[src/rtl/rv32i_types.sv]
`default_nettype none
// ============================================================================
// Package     : rv32i_types
// Description : Shared types and constants for the rv32i pipeline control
//               logic: the hazard controller state encoding, the canonical
//               NOP instruction and a register-match helper.
// Revision    : 1.0 - initial release
// ============================================================================
package rv32i_types;

   // Hazard controller sequencing states.
   typedef enum logic [1:0] {
      ST_RUN      = 2'd0,
      ST_MEM_WAIT = 2'd1,
      ST_LU_STALL = 2'd2
   } hz_state_e;

   // addi x0, x0, 0 : the canonical rv32i NOP inserted by bubbles and flushes.
   localparam logic [31:0] NOP_INSTR = 32'h0000_0013;

   // Width of the load-use bubble counter (covers up to 3 bubbles).
   localparam int LU_CNT_W = 2;

   // True when an operand is actually read and names the given register.
   function automatic logic src_hits(input logic       use_src,
                                     input logic [4:0] src,
                                     input logic [4:0] dest);
      return use_src && (src == dest);
   endfunction

endpackage : rv32i_types
`default_nettype wire

[src/rtl/hazard_controller_if.sv]
`default_nettype none
// ============================================================================
// Interface   : hazard_controller_if
// Description : Bundles the pipeline-side signals seen by the hazard
//               controller: cache handshakes, EX/MEM operand information,
//               branch resolution, and the per-stage hold/bubble/flush
//               controls returned to the pipeline.
//   master : pipeline datapath (drives status, receives controls)
//   slave  : hazard controller (receives status, drives controls)
// Revision    : 1.0 - initial release
// ============================================================================
interface hazard_controller_if;

   // Cache handshakes
   logic       imem_read;
   logic       imem_resp;
   logic       dmem_read;
   logic       dmem_write;
   logic       dmem_resp;

   // Operand / destination information for load-use detection
   logic [4:0] id_ex_src1;
   logic [4:0] id_ex_src2;
   logic       id_ex_use1;
   logic       id_ex_use2;
   logic [4:0] ex_mem_dest;
   logic       ex_mem_is_load;

   // Branch resolution from EX
   logic       br_taken;

   // Pipeline controls
   logic       hold_if;
   logic       hold_id;
   logic       hold_ex;
   logic       hold_mem;
   logic       bubble_mem;
   logic       flush_if_id;
   logic       flush_id_ex;
   logic       pc_redirect;

   modport master (
      output imem_read, imem_resp, dmem_read, dmem_write, dmem_resp,
      output id_ex_src1, id_ex_src2, id_ex_use1, id_ex_use2,
      output ex_mem_dest, ex_mem_is_load, br_taken,
      input  hold_if, hold_id, hold_ex, hold_mem, bubble_mem,
      input  flush_if_id, flush_id_ex, pc_redirect
   );

   modport slave (
      input  imem_read, imem_resp, dmem_read, dmem_write, dmem_resp,
      input  id_ex_src1, id_ex_src2, id_ex_use1, id_ex_use2,
      input  ex_mem_dest, ex_mem_is_load, br_taken,
      output hold_if, hold_id, hold_ex, hold_mem, bubble_mem,
      output flush_if_id, flush_id_ex, pc_redirect
   );

endinterface : hazard_controller_if
`default_nettype wire

[src/rtl/sat_counter.sv]
`default_nettype none
// ============================================================================
// Module      : sat_counter
// Description : Up-counter that sticks at all-ones instead of wrapping.
//   clk   : clock
//   rst   : asynchronous active-low reset, clears the count
//   en    : count this cycle
//   count : current value
// Revision    : 1.0 - initial release
// ============================================================================
module sat_counter #(
   parameter int WIDTH = 32
) (
   input  logic             clk,
   input  logic             rst,
   input  logic             en,
   output logic [WIDTH-1:0] count
);

   localparam logic [WIDTH-1:0] ONE = {{(WIDTH-1){1'b0}}, 1'b1};

   always_ff @(posedge clk or negedge rst) begin
      if (!rst) begin
         count <= '0;
      end else if (en && (count != '1)) begin
         count <= count + ONE;
      end
   end

endmodule : sat_counter
`default_nettype wire

[src/rtl/hazard_controller.sv]
`default_nettype none
// ============================================================================
// Module      : hazard_controller
// Description : Pipeline sequencing controller for the 5-stage rv32i core.
//               Converts cache waits, load-use hazards and taken branches
//               into per-stage hold, bubble and flush controls, and keeps
//               saturating stall / flush performance counters.
//   clk          : core clock
//   rst          : asynchronous active-low reset
//   bus          : hazard_controller_if.slave (handshakes in, controls out)
//   stall_cycles : cycles with any stage held
//   flush_count  : redirects performed
// Revision    : 1.0 - initial release
// ============================================================================
module hazard_controller
   import rv32i_types::*;
#(
   parameter int CNT_W      = 32,
   parameter int LU_BUBBLES = 1
) (
   input  logic                 clk,
   input  logic                 rst,
   hazard_controller_if.slave   bus,
   output logic [CNT_W-1:0]     stall_cycles,
   output logic [CNT_W-1:0]     flush_count
);

   // Remaining bubbles after the one issued on the detection cycle.
   localparam logic [LU_CNT_W-1:0] LU_INIT = LU_CNT_W'(LU_BUBBLES - 1);

   hz_state_e           state;
   hz_state_e           state_nxt;
   logic [LU_CNT_W-1:0] lu_cnt;
   logic [LU_CNT_W-1:0] lu_cnt_nxt;
   logic                redirect_pending;
   logic                pending_nxt;
   // Low for the first cycle after reset so all controls stay quiet then.
   logic                out_en;

   logic mem_busy;
   logic lu_hazard;

   logic hold_if_c;
   logic hold_id_c;
   logic hold_ex_c;
   logic hold_mem_c;
   logic bubble_c;
   logic redirect_c;

   // ------------------------------------------------------------------------
   // Hazard detection
   // ------------------------------------------------------------------------
   assign mem_busy = ((bus.dmem_read | bus.dmem_write) & ~bus.dmem_resp)
                   | (bus.imem_read & ~bus.imem_resp);

   // Loads into x0 never produce data, so they never create a dependency.
   assign lu_hazard = bus.ex_mem_is_load
                    & (bus.ex_mem_dest != 5'd0)
                    & ( src_hits(bus.id_ex_use1, bus.id_ex_src1, bus.ex_mem_dest)
                      | src_hits(bus.id_ex_use2, bus.id_ex_src2, bus.ex_mem_dest));

   // ------------------------------------------------------------------------
   // State register
   // ------------------------------------------------------------------------
   always_ff @(posedge clk or negedge rst) begin
      if (!rst) begin
         state            <= ST_RUN;
         lu_cnt           <= '0;
         redirect_pending <= 1'b0;
         out_en           <= 1'b0;
      end else begin
         state            <= state_nxt;
         lu_cnt           <= lu_cnt_nxt;
         redirect_pending <= pending_nxt;
         out_en           <= 1'b1;
      end
   end

   // ------------------------------------------------------------------------
   // Next state and control outputs. Priority: memory wait, then load-use,
   // then redirect. A branch that cannot be served now is parked in
   // redirect_pending and retried on the first free cycle.
   // ------------------------------------------------------------------------
   always_comb begin
      state_nxt   = state;
      lu_cnt_nxt  = lu_cnt;
      pending_nxt = redirect_pending;
      hold_if_c   = 1'b0;
      hold_id_c   = 1'b0;
      hold_ex_c   = 1'b0;
      hold_mem_c  = 1'b0;
      bubble_c    = 1'b0;
      redirect_c  = 1'b0;

      if (!out_en) begin
         state_nxt = ST_RUN;
      end else if (mem_busy) begin
         // Freeze the whole pipe; the response cycle itself is not held.
         hold_if_c  = 1'b1;
         hold_id_c  = 1'b1;
         hold_ex_c  = 1'b1;
         hold_mem_c = 1'b1;
         state_nxt  = ST_MEM_WAIT;
         if (bus.br_taken) begin
            pending_nxt = 1'b1;
         end
      end else if (state == ST_LU_STALL) begin
         // Extra bubbles: the load is already gone, so no re-detection.
         hold_if_c  = 1'b1;
         hold_id_c  = 1'b1;
         bubble_c   = 1'b1;
         lu_cnt_nxt = lu_cnt - 1'b1;
         if (lu_cnt <= 2'd1) begin
            lu_cnt_nxt = '0;
            state_nxt  = ST_RUN;
         end
         if (bus.br_taken) begin
            pending_nxt = 1'b1;
         end
      end else if (lu_hazard) begin
         // Hold IF/ID, bubble EX/MEM, let the load drain into MEM/WB.
         hold_if_c = 1'b1;
         hold_id_c = 1'b1;
         bubble_c  = 1'b1;
         if (LU_BUBBLES > 1) begin
            lu_cnt_nxt = LU_INIT;
            state_nxt  = ST_LU_STALL;
         end else begin
            state_nxt  = ST_RUN;
         end
         if (bus.br_taken) begin
            pending_nxt = 1'b1;
         end
      end else begin
         state_nxt = ST_RUN;
         if (bus.br_taken || redirect_pending) begin
            redirect_c  = 1'b1;
            pending_nxt = 1'b0;
         end
      end
   end

   assign bus.hold_if     = hold_if_c;
   assign bus.hold_id     = hold_id_c;
   assign bus.hold_ex     = hold_ex_c;
   assign bus.hold_mem    = hold_mem_c;
   assign bus.bubble_mem  = bubble_c;
   assign bus.pc_redirect = redirect_c;
   assign bus.flush_if_id = redirect_c;
   assign bus.flush_id_ex = redirect_c;

   // ------------------------------------------------------------------------
   // Performance counters
   // ------------------------------------------------------------------------
   sat_counter #(
      .WIDTH (CNT_W)
   ) u_stall_cnt (
      .clk   (clk),
      .rst   (rst),
      .en    (hold_if_c | hold_id_c | hold_ex_c | hold_mem_c),
      .count (stall_cycles)
   );

   sat_counter #(
      .WIDTH (CNT_W)
   ) u_flush_cnt (
      .clk   (clk),
      .rst   (rst),
      .en    (redirect_c),
      .count (flush_count)
   );

endmodule : hazard_controller
`default_nettype wire

[src/flat_wrapper.sv]
// flat-port wrapper written by rule: the top's interface ports become plain ports
module hazard_controller_flat import rv32i_types::*;
#(
   parameter int CNT_W      = 32,
   parameter int LU_BUBBLES = 1
)
  (clk, rst, stall_cycles, flush_count, bus_imem_read, bus_imem_resp, bus_dmem_read, bus_dmem_write, bus_dmem_resp, bus_id_ex_src1, bus_id_ex_src2, bus_id_ex_use1, bus_id_ex_use2, bus_ex_mem_dest, bus_ex_mem_is_load, bus_br_taken, bus_hold_if, bus_hold_id, bus_hold_ex, bus_hold_mem, bus_bubble_mem, bus_flush_if_id, bus_flush_id_ex, bus_pc_redirect);
  hazard_controller_if bus_i ();
  input  logic clk;
  input  logic rst;
  output logic [CNT_W-1:0] stall_cycles;
  output logic [CNT_W-1:0] flush_count;
  input wire logic [$bits(bus_i.imem_read)-1:0] bus_imem_read;
  input wire logic [$bits(bus_i.imem_resp)-1:0] bus_imem_resp;
  input wire logic [$bits(bus_i.dmem_read)-1:0] bus_dmem_read;
  input wire logic [$bits(bus_i.dmem_write)-1:0] bus_dmem_write;
  input wire logic [$bits(bus_i.dmem_resp)-1:0] bus_dmem_resp;
  input wire logic [$bits(bus_i.id_ex_src1)-1:0] bus_id_ex_src1;
  input wire logic [$bits(bus_i.id_ex_src2)-1:0] bus_id_ex_src2;
  input wire logic [$bits(bus_i.id_ex_use1)-1:0] bus_id_ex_use1;
  input wire logic [$bits(bus_i.id_ex_use2)-1:0] bus_id_ex_use2;
  input wire logic [$bits(bus_i.ex_mem_dest)-1:0] bus_ex_mem_dest;
  input wire logic [$bits(bus_i.ex_mem_is_load)-1:0] bus_ex_mem_is_load;
  input wire logic [$bits(bus_i.br_taken)-1:0] bus_br_taken;
  output wire logic [$bits(bus_i.hold_if)-1:0] bus_hold_if;
  output wire logic [$bits(bus_i.hold_id)-1:0] bus_hold_id;
  output wire logic [$bits(bus_i.hold_ex)-1:0] bus_hold_ex;
  output wire logic [$bits(bus_i.hold_mem)-1:0] bus_hold_mem;
  output wire logic [$bits(bus_i.bubble_mem)-1:0] bus_bubble_mem;
  output wire logic [$bits(bus_i.flush_if_id)-1:0] bus_flush_if_id;
  output wire logic [$bits(bus_i.flush_id_ex)-1:0] bus_flush_id_ex;
  output wire logic [$bits(bus_i.pc_redirect)-1:0] bus_pc_redirect;
  assign bus_i.imem_read = bus_imem_read;
  assign bus_i.imem_resp = bus_imem_resp;
  assign bus_i.dmem_read = bus_dmem_read;
  assign bus_i.dmem_write = bus_dmem_write;
  assign bus_i.dmem_resp = bus_dmem_resp;
  assign bus_i.id_ex_src1 = bus_id_ex_src1;
  assign bus_i.id_ex_src2 = bus_id_ex_src2;
  assign bus_i.id_ex_use1 = bus_id_ex_use1;
  assign bus_i.id_ex_use2 = bus_id_ex_use2;
  assign bus_i.ex_mem_dest = bus_ex_mem_dest;
  assign bus_i.ex_mem_is_load = bus_ex_mem_is_load;
  assign bus_i.br_taken = bus_br_taken;
  assign bus_hold_if = bus_i.hold_if;
  assign bus_hold_id = bus_i.hold_id;
  assign bus_hold_ex = bus_i.hold_ex;
  assign bus_hold_mem = bus_i.hold_mem;
  assign bus_bubble_mem = bus_i.bubble_mem;
  assign bus_flush_if_id = bus_i.flush_if_id;
  assign bus_flush_id_ex = bus_i.flush_id_ex;
  assign bus_pc_redirect = bus_i.pc_redirect;
  hazard_controller #(.CNT_W(CNT_W), .LU_BUBBLES(LU_BUBBLES)) u_core (.clk(clk), .rst(rst), .bus(bus_i), .stall_cycles(stall_cycles), .flush_count(flush_count));
endmodule
[config.mk]
export PLATFORM = ihp-sg13g2
export DESIGN_NAME = hazard_controller_flat
export DESIGN_NICKNAME = d
export VERILOG_FILES = /design/src/rtl/rv32i_types.sv /design/src/rtl/hazard_controller_if.sv /design/src/rtl/sat_counter.sv /design/src/rtl/hazard_controller.sv /design/src/flat_wrapper.sv
export SDC_FILE = /design/constraint.sdc
export NUM_CORES = 1
export LEC_CHECK = 0
export ABC_AREA = 1
export BUFFER_PORTS_ARGS = -buffer_cell sg13g2_buf_2
export CELL_PAD_IN_SITES_DETAIL_PLACEMENT = 0
export CELL_PAD_IN_SITES_GLOBAL_PLACEMENT = 1
export CORE_UTILIZATION = 46
export DETAILED_ROUTE_END_ITERATION = 10
export GPL_ROUTABILITY_DRIVEN = 1
export GPL_TIMING_DRIVEN = 0
export HOLD_SLACK_MARGIN = 0.05
export PLACE_DENSITY = 0.95
export RECOVER_POWER = 50
export SYNTH_ARGS = -nofsm -noshare
export SYNTH_HDL_FRONTEND = slang
export SYNTH_SLANG_ARGS = --single-unit
[constraint.sdc]
create_clock -name clk -period 3.8 [get_ports clk]
set_input_delay 0.38 -clock clk [delete_from_list [all_inputs] [get_ports clk]]
set_output_delay 0.38 -clock clk [all_outputs]
set_load 0.005 [all_outputs]
==> impl_metrics.csv, run 1 <==
group,metric,value,unit
logic_synthesis,syn_area_per_cell,15.2,um2
worst_setup_path,cp.required,4.00,ns
clocking,cts_root_buf,"buf_4",
floorplanning,dieArea,24600,um2
logic_synthesis,synth-simple-area-share,22.8,%
clocking,cts_tree,"built",
timing,tns,0,ns
floorplanning,die_h,157,um
clocking,cts-resized-gates,0,
status,violations,"fanout limit",
logic_synthesis,synth_compound_area_share,10.1,%
timing,timing.final.ws_setup,0.876,ns
floorplanning,core-area,14200,um2
detailed_routing,post-route-drc-count,0,
clocking,insertion_delay,0.33,ns
global_routing,grt-ovfl-total,0,
placement,dpl.hpwl,10900,um
timing,max_freq,342,MHz
logic_synthesis,syn-cell-area,6830,um2
global_routing,grt_start_max_net_pins,17,
timing,maxSlewViolCount,0,
worst_setup_path,cp_max_fo,8,
clocking,clock_path_buffers,2,
floorplanning,boundaryPins,98,
placement,port_buffers,97,
worst_setup_path,crit_path_start_kind,"flop",
detailed_routing,ant_nets,0,
detailed_routing,wl,13700,um
global_routing,antenna_found_initial,0,
logic_synthesis,synth_comb_area_leader,"simple AND/OR/NAND/NOR gates",
global_routing,grt_pass1_wl,21400,um
pwr,p_seq_share,59.1,%
logic_synthesis,synth.area.mux_share,0,%
detailed_routing,wl_metal3,5440,um
placement,place_ws,0.884,ns
pwr,ir_drop,4.94,mV
job,cap_violations,0,
pwr,clockPowerShare,30.4,%
clocking,cts_setup_buffers,0,
pwr,leakage,409,nW
status,status,"finished with violations",
layout,drive_above_1_share,17.3,%
detailed_routing,vias_per_cell,5.54,
floorplanning,tap_cells,0,
timing,worst_pin_slew,0.298,ns
timing,setup_viol,0,
clocking,cts_hold_buf,0,
timing,fin_crit,2.92,ns
logic_synthesis,syn_nets,476,
pwr,p_switching,0.000345,W
detailed_routing,metal2_length,7990,um
worst_setup_path,end_kind,"flop",
pwr,internal-power,0.00142,W
logic_synthesis,ys_seq_elements,66,
logic_synthesis,ys_seq_area_share,47.3,%
clocking,clkSinkCount,66,
layout,finish.utilization,58.1,%
timing,fin_skew,0.00463,ns
pwr,power_density,214,nW/um2
floorplanning,initial_core_util,48.0,%
logic_synthesis,synth-warning-count,1,
detailed_routing,wl_metal4,248,um
clocking,numCtsBuffers,17,
global_routing,grtUsageTotal,7.72,%
clocking,path_clk_slew,0.03,ns
pwr,pwr-share-comb,10.5,%
layout,finalNetCount,614,
floorplanning,rows,31,
timing,fanout_violations,1,
detailed_routing,num_vias,3322,
detailed_routing,wl_per_cell,22.8,um
logic_synthesis,synth-xor-area-share,11.9,%
clocking,htreeDepth,4,
worst_hold_path,hp-class,"reg2reg",
timing,rsz0062_at_grt,"no",
logic_synthesis,yosysUniqueCellTypes,26,
layout,antenna_cells,0,
logic_synthesis,synthCells,450,
timing,fin_crit_sh,77.0,%
detailed_routing,drt-pass1-iter-count,4,
timing,slew_headroom,88.1,%
logic_synthesis,synthFlopType,"dfrbpq_1",
global_routing,grt_pass1_vias,3287,
placement,gp_congestion,0.499,
worst_setup_path,cp.arrival,3.13,ns
timing,finalHoldViolations,0,
floorplanning,die_w,157,um
layout,area_growth,21.0,%
worst_setup_path,path_class,"reg2reg",
detailed_routing,drtIter0Drc,174,
pwr,p_sw_share,19.5,%
[path summary, 6_finish.rpt]
path | from | to | slack (ns) | cells past startpoint
setup / recovery | u_core.u_flush_cnt.count[0] | u_core.u_flush_cnt.count[0] | 0.88 | 16
hold / removal | u_core.u_flush_cnt.count[31] | u_core.u_flush_cnt.count[31] | 0.30 | 2
setup reg to reg | u_core.u_flush_cnt.count[0] | u_core.u_flush_cnt.count[0] | 0.88 | 16
hold reg to reg | u_core.u_flush_cnt.count[31] | u_core.u_flush_cnt.count[31] | 0.30 | 2
max in group asynchronous | rst | u_core.u_flush_cnt.count[22] | 2.66 | 5
min in group asynchronous | rst | u_core.u_stall_cnt.count[22] | 0.39 | 2
[layout make-up]
type                       instances  area, um2
buffer                            19        230
clock buffer                      17        392
clock inverter                    14       76.2
fill                             815       5970
inverter                          55        299
multi-input combinational        309       3060
sequential                        66       3230
tie                                1       7.26
timing repair buffer             119        963
[state kept, by name, indices dropped and copies added (netlist names)]
register,cells
u_core.out_en,1
u_core.u_flush_cnt.count,32
u_core.redirect_pending,1
u_core.u_stall_cnt.count,32
[logic make-up after synthesis]
group,after synthesis
AND/OR/NAND/NOR,180
XOR/XNOR,56
buffers and inverters,74
AO/OA/AOI/OAI,73
other,1
flip-flops,66
[routing by layer]
layer   track usage, %  vias up  share of wire [%]
Metal1               -     1785                  -
Metal2            21.1     1480                 58
Metal3            10.9       57                 40
Metal4               0        0                1.8
Metal5               0        -                  0
[Yosys cell counts, types with 7 or more instances]
master	n	share of area [%]
buf_2	7	0.93
xnor2_1	47	10
nand3_1	21	2.8
nand2_1	86	9.1
nor3_1	11	1.5
o21ai_1	61	8.1
nor2_1	22	2.3
nor3_2	11	2.6
nand4_1	11	1.8
xor2_1	9	1.9
dfrbpq_1	66	47
inv_1	55	4.4
[cells in the final DEF (no fill, tap or decap)]
master / count
buf_8: 20
nor3_2: 11
nand2_1: 86
a221oi_1: 3
nand2_2: 4
nor2_2: 4
buf_4: 3
and3_1: 1
nand4_1: 11
nand2b_1: 3
xnor2_1: 47
nand3_1: 21
a21o_1: 3
and2_1: 2
tiehi: 1
dfrbpq_1: 66
xor2_1: 9
buf_1: 70
nor2_1: 22
inv_1: 69
a22oi_1: 1
a21oi_1: 5
buf_2: 62
nor3_1: 11
nor2b_1: 4
o21ai_1: 61
[through the flow]
| step | area, um2 | power, W | hold slack, ns | std cells |
|---|---|---|---|---|
| after global routing | 8260 | 0.00183 | 0.332 | 600 |
| after floorplan | 6830 | 0.00115 | 0.277 | 450 |
| after CTS | 8340 | 0.00178 | 0.306 | 600 |
| after detailed placement | 7870 | 0.00125 | 0.294 | 569 |
| after global placement | 7710 | 0.00123 | 0.289 | 547 |
| final | 8260 | 0.00176 | 0.300 | 600 |
[power by group through the flow]
stage,sequential (W),clock [W],combinational (W)
after global routing,0.00105,0.000578,0.000207
after CTS,0.00104,0.000546,0.000195
final,0.00104,0.000536,0.000186
after floorplan,0.00105,0,0.0000996
after detailed placement,0.00105,0,0.000194
after global placement,0.00105,0,0.000177
[critical path: stages (launching register included)]
cell and delay, ns:
dfrbpq_1 0.25, nand2_1 0.15, nor3_2 0.19, nand4_1 0.24, nor3_2 0.19, nand4_1 0.25, nor3_2 0.17, nand4_1 0.14
nor3_1 0.11, nand4_1 0.11, nor3_1 0.19, nand4_1 0.20, nand2_1 0.06, buf_2 0.11, buf_2 0.11, buf_1 0.20
xnor2_1 0.13
Power figures use the tool's default switching activity.
==> run 2, diff against run 1 <==
- ABC_AREA: 1 -> 0
- CORE_UTILIZATION: 46 -> 38
- PLACE_DENSITY: 0.95 -> 0.87
- clock period: 3.8 -> 2.5 ns (I/O delays scaled with it)
==> run 2 against run 1 <==
Effect of this change: the run still ends with fanout limit unresolved; non-clock buffer count down 9; synthesized area down 12%; sequential cell count unchanged; first-iteration DRC count down 10%; global-route usage down 1.1 points; die area up 5.4%; sequential power up 60%; clock power up 51%; critical path type is now reg2out; largest power group unchanged; highest routed layer unchanged.
==> impl_metrics.csv, run 2 <==
group,metric,value,unit
status,status,"finished with violations",
status,violations,"fanout limit",
timing,finalHoldViolations,0,
clocking,cts_setup_buffers,0,
clocking,numCtsBuffers,17,
clocking,path_clk_slew,0.03,ns
floorplanning,rows,32,
worst_setup_path,crit_path_start_kind,"flop",
worst_setup_path,cp_max_fo,8,
worst_setup_path,crit_top_cell,"buf_1",
logic_synthesis,yosysUniqueCellTypes,29,
layout,finalNetCount,483,
logic_synthesis,synth-xor-area-share,16.4,%
clocking,cts_hold_buf,0,
floorplanning,boundaryPins,98,
logic_synthesis,yosys.area.top_type_share,53.6,%
pwr,ir_drop,5.95,mV
clocking,cts_tree,"built",
placement,port_buffers,97,
detailed_routing,drt-pass1-iter-count,4,
worst_hold_path,hold_path_depth,3,
placement,dp.cells,438,
layout,design_area,7450,um2
layout,stdcell_count,469,
timing,hold_ws,0.130,ns
worst_setup_path,r2r_cells,8,
worst_setup_path,path_buf_inv,8,
layout,finish.utilization,49.0,%
logic_synthesis,synth_comb_area_leader,"simple AND/OR/NAND/NOR gates",
worst_setup_path,r2r_slack,0.60,ns
logic_synthesis,syn_area_per_cell,18.7,um2
floorplanning,die_w,161,um
timing,fin_crit_sh,83.1,%
global_routing,grt_pass1_vias,2917,
clocking,cts_root_buf,"buf_4",
worst_setup_path,r2r-start,"u_core.u_flush_cnt.count[1]",
detailed_routing,metal2_length,7000,um
layout,final_common_cell,"buf_2",
floorplanning,dieArea,25900,um2
detailed_routing,ant_nets,0,
logic_synthesis,ys_seq_elements,66,
detailed_routing,wl,12500,um
layout,final_cell_mix,"buf_2 (67), dfrbpq_1 (66), buf_1 (62), xnor2_1 (35), xor2_1 (33)",
layout,multiInputGateArea,2610,um2
detailed_routing,wl_per_cell,26.6,um
worst_hold_path,hp-class,"in2reg",
timing,maxSlewViolCount,0,
clocking,insertion_delay,0.33,ns
worst_setup_path,end_kind,"output port",
floorplanning,core-area,15200,um2
timing,fin_skew,0.00279,ns
layout,layout.area.seq,3230,um2
detailed_routing,wl_metal3,5450,um
detailed_routing,wl_metal4,38,um
timing,worst_pin_slew,0.454,ns
logic_synthesis,syn_nets,349,
logic_synthesis,synth-simple-area-share,23.8,%
worst_setup_path,r2r-end,"u_core.u_flush_cnt.count[12]",
clocking,cts-resized-gates,0,
placement,gp_congestion,0.544,
logic_synthesis,synth.area.mux_share,0.902,%
clocking,htreeDepth,4,
global_routing,grt_start_max_net_pins,17,
logic_synthesis,yosys.area.top_type,"dfrbpq_1",
logic_synthesis,syn-cell-area,6030,um2
timing,slew_headroom,81.9,%
timing,rsz0062_at_grt,"no",
worst_setup_path,critPathSlowestCell,"a221oi_1",
detailed_routing,post-route-drc-count,0,
logic_synthesis,synthCells,323,
layout,reg.largest.list,"u_core.u_flush_cnt.count x32, u_core.u_stall_cnt.count x32",
detailed_routing,vias_per_cell,5.94,
layout,drive_above_1_share,18.3,%
global_routing,grtUsageTotal,6.65,%
worst_setup_path,path_delay_family,"buffers and inverters",
layout,antenna_cells,0,
pwr,power_density,365,nW/um2
global_routing,grt-ovfl-total,0,
logic_synthesis,ys_seq_area_share,53.6,%
layout,fillCellCount,914,
placement,dpl.hpwl,9810,um
floorplanning,initial_core_util,39.7,%
worst_setup_path,cp_cell_sequence,"inv_1 -> a221oi_1 -> and2_1 -> o21ai_1 -> buf_1 -> buf_1 -> buf_1 -> buf_1 -> inv_1 -> buf_1 -> buf_2",
clocking,clock_path_buffers,2,
timing,setup_viol,0,
worst_setup_path,path_class,"reg2out",
job,cap_violations,0,
timing,fanout_violations,1,
placement,placed_area,7050,um2
timing,max_freq,481,MHz
logic_synthesis,yosysMostFrequentCell,"dfrbpq_1",
timing,fin_crit,2.08,ns
timing,tns,0,ns
floorplanning,tap_cells,0,
pwr,leakage,517,nW
logic_synthesis,synth_compound_area_share,2.16,%
worst_setup_path,cp.required,2.25,ns
global_routing,grt_pass1_wl,19600,um
logic_synthesis,synthFlopType,"dfrbpq_1",
logic_synthesis,synth_top_cells_by_count,"dfrbpq_1 (66), xnor2_1 (35), xor2_1 (33)",
worst_setup_path,cp_slowest_stage_delay,0.22,ns
worst_setup_path,cp.arrival,1.83,ns
floorplanning,die_h,161,um
worst_setup_path,cp_num_cells,11,
global_routing,antenna_found_initial,0,
detailed_routing,num_vias,2786,
clocking,clkSinkCount,66,
logic_synthesis,synth-warning-count,1,
worst_hold_path,holdCritStartpoint,"bus_br_taken",
layout,area_growth,23.4,%
detailed_routing,drtIter0Drc,156,
logic_synthesis,synth_area_leaders,"dfrbpq_1 (54%), xnor2_1 (8.4%), xor2_1 (7.9%)",
worst_hold_path,min_to,"u_core.redirect_pending",
==> run 2: cell count changes after synthesis, sizes merged, moves of 12 or more <==
| cell | before | now |
|---|---|---|
| nand2 | 90 | 16 |
| o21ai | 61 | 4 |
| inv | 55 | 13 |
| xor2 | 9 | 33 |
| nor2 | 26 | 9 |
| nor4 | 0 | 16 |
| and2 | 2 | 15 |
| nand4 | 11 | 23 |
| xnor2 | 47 | 35 |
==> run 2: layout make-up <==
class                      instances  area share [%]
tie                                1          0.0974
inverter                          13           0.950
timing repair buffer             115            12.7
sequential                        66            43.4
buffer                            14            1.51
multi-input combinational        229            35.1
clock inverter                    14            1.02
clock buffer                      17            5.26
==> run 2: kinds of logic after synthesis <==
logic type	count (synthesis)
other	1
buffers and inverters	27
and+or+nand+nor	146
AOI/OAI and AO/OA	12
xor gates and xnor gates	68
muxes	3
DFF	66
==> run 2: routing by layer <==
layer | track usage (%) | share of wire (%)
Metal2 | 17.1 | 56
Metal3 | 10.3 | 44
Metal4 | 0 | 0.30
Metal5 | 0 | 0
==> run 2: power breakdown <==
group | switching, W | internal, W
Clock | 0.000309 | 0.000498
Combinational | 0.000125 | 0.000129
Sequential | 0.0000830 | 0.00158
==> run 2: worst max-delay path by stage <==
stage / start / endpoint / slack (ns)
2_1_floorplan: bus_ex_mem_dest[1] / bus_flush_if_id / 1.05
3_3_place_gp: bus_ex_mem_dest[1] / bus_flush_if_id / 0.58
3_5_place_dp: bus_ex_mem_dest[3] / bus_flush_if_id / 0.43
4_1_cts: u_core.out_en / bus_flush_if_id / 0.38
5_1_grt: u_core.out_en / bus_pc_redirect / 0.18
6_report: u_core.out_en / bus_flush_if_id / 0.42
==> run 2: through the flow <==
stage | worst slack (ns) | total power [W]
5_1_grt | 0.180 | 0.00283
6_report | 0.422 | 0.00272
3_3_place_gp | 0.581 | 0.00192
2_1_floorplan | 1.05 | 0.00177
3_5_place_dp | 0.432 | 0.00194
4_1_cts | 0.380 | 0.00275
==> run 2: tightest hold or removal path, cell delays in order <==
cell and delay [ns]:
buf_2 0.06, a21oi_1 0.07, nor2_1 0.04
==> run 3, diff against run 2 <==
- ABC_AREA: 0 -> 1
- clock period: 2.5 -> 1.8 ns (I/O delays scaled with it)
==> run 3 against run 2 <==
Effect of this change: the flow finishes with violations (fanout limit, setup timing); worst hold slack improved by 0.030 ns; via count up 33%; wire length rose by 29%; register-to-register slack got worse by 1.1 ns; critical path depth rose by 7; final area increased by 35%; clock-buffer cell count is 1 higher; sequential share of layout area down 11 points.
==> impl_metrics.csv, run 3 (synthesis gave the netlist of run 1 again) <==
group,metric,value,unit
pwr,leakage,559,nW
layout,reg.largest.list,"u_core.u_flush_cnt.count x32, u_core.u_stall_cnt.count x32",
detailed_routing,wl_metal4,314,um
detailed_routing,ant_nets,0,
global_routing,grt_pass1_vias,3847,
worst_hold_path,holdCritStartpoint,"bus_br_taken",
timing,slew_headroom,89.4,%
layout,final_common_cell,"buf_2",
layout,multiInputGateArea,3290,um2
worst_setup_path,crit_top_cell,"nand4_1",
clocking,insertion_delay,0.34,ns
placement,port_buffers,97,
pwr,power_density,395,nW/um2
floorplanning,dieArea,28600,um2
timing,max_freq,428,MHz
worst_setup_path,r2r_cells,18,
timing,fin_skew,0.00409,ns
global_routing,grt_pass1_wl,25600,um
worst_setup_path,end_kind,"flop",
clocking,clkSinkCount,66,
worst_setup_path,crit_path_start_kind,"flop",
timing,rsz0062_at_grt,"yes",
global_routing,grtUsageTotal,7.80,%
layout,fillCellCount,904,
floorplanning,boundaryPins,98,
status,violations,"fanout limit, setup timing",
global_routing,grt_start_max_net_pins,17,
layout,area_growth,47.2,%
worst_setup_path,cp.required,2.00,ns
timing,hold_ws,0.160,ns
layout,layout.area.seq,3240,um2
clocking,cts_hold_buf,0,
detailed_routing,post-route-drc-count,0,
worst_hold_path,hp-class,"in2reg",
layout,drive_above_1_share,33.8,%
worst_setup_path,r2r-start,"u_core.u_flush_cnt.count[3]",
layout,antenna_cells,0,
timing,timing.final.ws_setup,-0.536,ns
layout,finish.utilization,57.0,%
worst_setup_path,r2r-end,"u_core.u_flush_cnt.count[4]",
placement,placed_area,8190,um2
timing,fin_crit_sh,130,%
detailed_routing,drt-pass1-iter-count,4,
worst_setup_path,critPathSlowestCell,"dfrbpq_1",
detailed_routing,wl_per_cell,23.3,um
floorplanning,core-area,17700,um2
worst_setup_path,path_delay_family,"simple AND/OR/NAND/NOR gates",
job,cap_violations,0,
worst_setup_path,cp_max_fo,8,
clocking,numCtsBuffers,17,
timing,maxSlewViolCount,0,
clocking,htreeDepth,4,
timing,fanout_violations,1,
layout,design_area,10100,um2
detailed_routing,metal2_length,9540,um
worst_setup_path,cp_slowest_stage_delay,0.21,ns
clocking,cts_tree,"built",
detailed_routing,vias_per_cell,5.39,
detailed_routing,wl_metal3,6210,um
worst_setup_path,cp_cell_sequence,"inv_2 -> nor3_2 -> nand4_1 -> nor3_2 -> nand4_1 -> nor3_2 -> nand4_1 -> nor3_1 -> nand4_1 -> nor3_2 -> nand4_1 -> nand2_2 -> buf_8 -> buf_16 -> buf_16 -> buf_16 -> nand2_2 -> o21ai_1",
global_routing,grt-ovfl-total,0,
pwr,ir_drop,5.68,mV
placement,gp_congestion,0.509,
floorplanning,die_w,169,um
global_routing,antenna_found_initial,0,
timing,setup_viol,64,
pwr,total_power,0.00397,W
clocking,cts_root_buf,"buf_4",
detailed_routing,drtIter0Drc,162,
layout,final_cell_mix,"buf_2 (101), buf_1 (98), inv_1 (65), o21ai_1 (61), dfrbpq_1 (60)",
detailed_routing,num_vias,3719,
worst_hold_path,hold_path_depth,4,
floorplanning,tap_cells,0,
floorplanning,rows,35,
clocking,path_clk_slew,0.03,ns
timing,worst_pin_slew,0.267,ns
timing,finalHoldViolations,0,
worst_setup_path,path_buf_inv,5,
timing,fin_crit,2.34,ns
clocking,clock_path_buffers,2,
worst_setup_path,cp.arrival,2.54,ns
status,status,"finished with violations",
floorplanning,initial_core_util,38.7,%
worst_setup_path,r2r_slack,-0.54,ns
worst_setup_path,path_class,"reg2reg",
floorplanning,die_h,169,um
detailed_routing,routed.top_layer,"Metal4",
placement,dpl.hpwl,11000,um
layout,finalNetCount,703,
detailed_routing,wl,16100,um
worst_hold_path,min_to,"u_core.redirect_pending",
-- run 3: worst max path at each step --
stage	cells past startpoint	start	end	slack, ns
after floorplan	19	u_core.u_stall_cnt.count[1]	u_core.u_stall_cnt.count[10]	-0.49
after global placement	19	u_core.u_stall_cnt.count[1]	u_core.u_stall_cnt.count[28]	-0.88
after detailed placement	17	u_core.u_flush_cnt.count[0]	u_core.u_flush_cnt.count[10]	-1.09
after CTS	33	u_core.u_stall_cnt.count[1]	u_core.u_stall_cnt.count[8]	-0.57
after global routing	22	u_core.u_stall_cnt.count[1]	u_core.u_stall_cnt.count[30]	-0.78
final	18	u_core.u_flush_cnt.count[3]	u_core.u_flush_cnt.count[4]	-0.54
-- run 3: repair_timing --
action,4_1_cts,5_1_grt
setup buffers,93,18
resized for setup,70,30
cloned,0,0
endpoints found under the setup margin,64,64
pin swaps,38,35
-- run 3: cell type report --
| type | count | area share, % |
|---|---|---|
| Multi-Input combinational cell | 309 | 32.7 |
| Sequential cell | 66 | 32.3 |
| Timing Repair Buffer | 209 | 22.5 |
| Buffer | 18 | 4.67 |
| Clock buffer | 18 | 3.97 |
| Inverter | 55 | 3.09 |
| Clock inverter | 14 | 0.758 |
| Tie cell | 1 | 0.0722 |
-- run 3: metrics by stage --
| stage | setup slack [ns] | instances | TNS, ns |
|---|---|---|---|
| final | -0.536 | 690 | -30.91 |
| after global routing | -0.778 | 690 | -43.52 |
| after CTS | -0.568 | 692 | -28.12 |
| after detailed placement | -1.09 | 569 | -61.96 |
| after global placement | -0.877 | 547 | -51.53 |
| after floorplan | -0.489 | 450 | -27.34 |
-- run 3: worst reg2reg max path: stages, from the launching register on --
cell,delay (ns)
dfrbpq_1,0.21
inv_2,0.05
nor3_2,0.11
nand4_1,0.17
nor3_2,0.14
nand4_1,0.17
nor3_2,0.14
nand4_1,0.13
nor3_1,0.12
nand4_1,0.16
nor3_2,0.14
nand4_1,0.18
nand2_2,0.07
buf_8,0.11
buf_16,0.08
buf_16,0.07
buf_16,0.07
nand2_2,0.04
o21ai_1,0.04
-- run 3: layer usage --
layer	up-vias	GRT usage [%]
Metal4	0	0.0798
Metal1	1974	-
Metal5	-	0
Metal3	70	11.1
Metal2	1675	21.2
-- run 3: power by group --
part	internal [W]	switching, W	total (W)
Clock	0.000700	0.000472	0.00117
Sequential	0.00214	0.0000625	0.00220
Combinational	0.000330	0.000272	0.000602
Total	0.00317	0.000806	0.00397
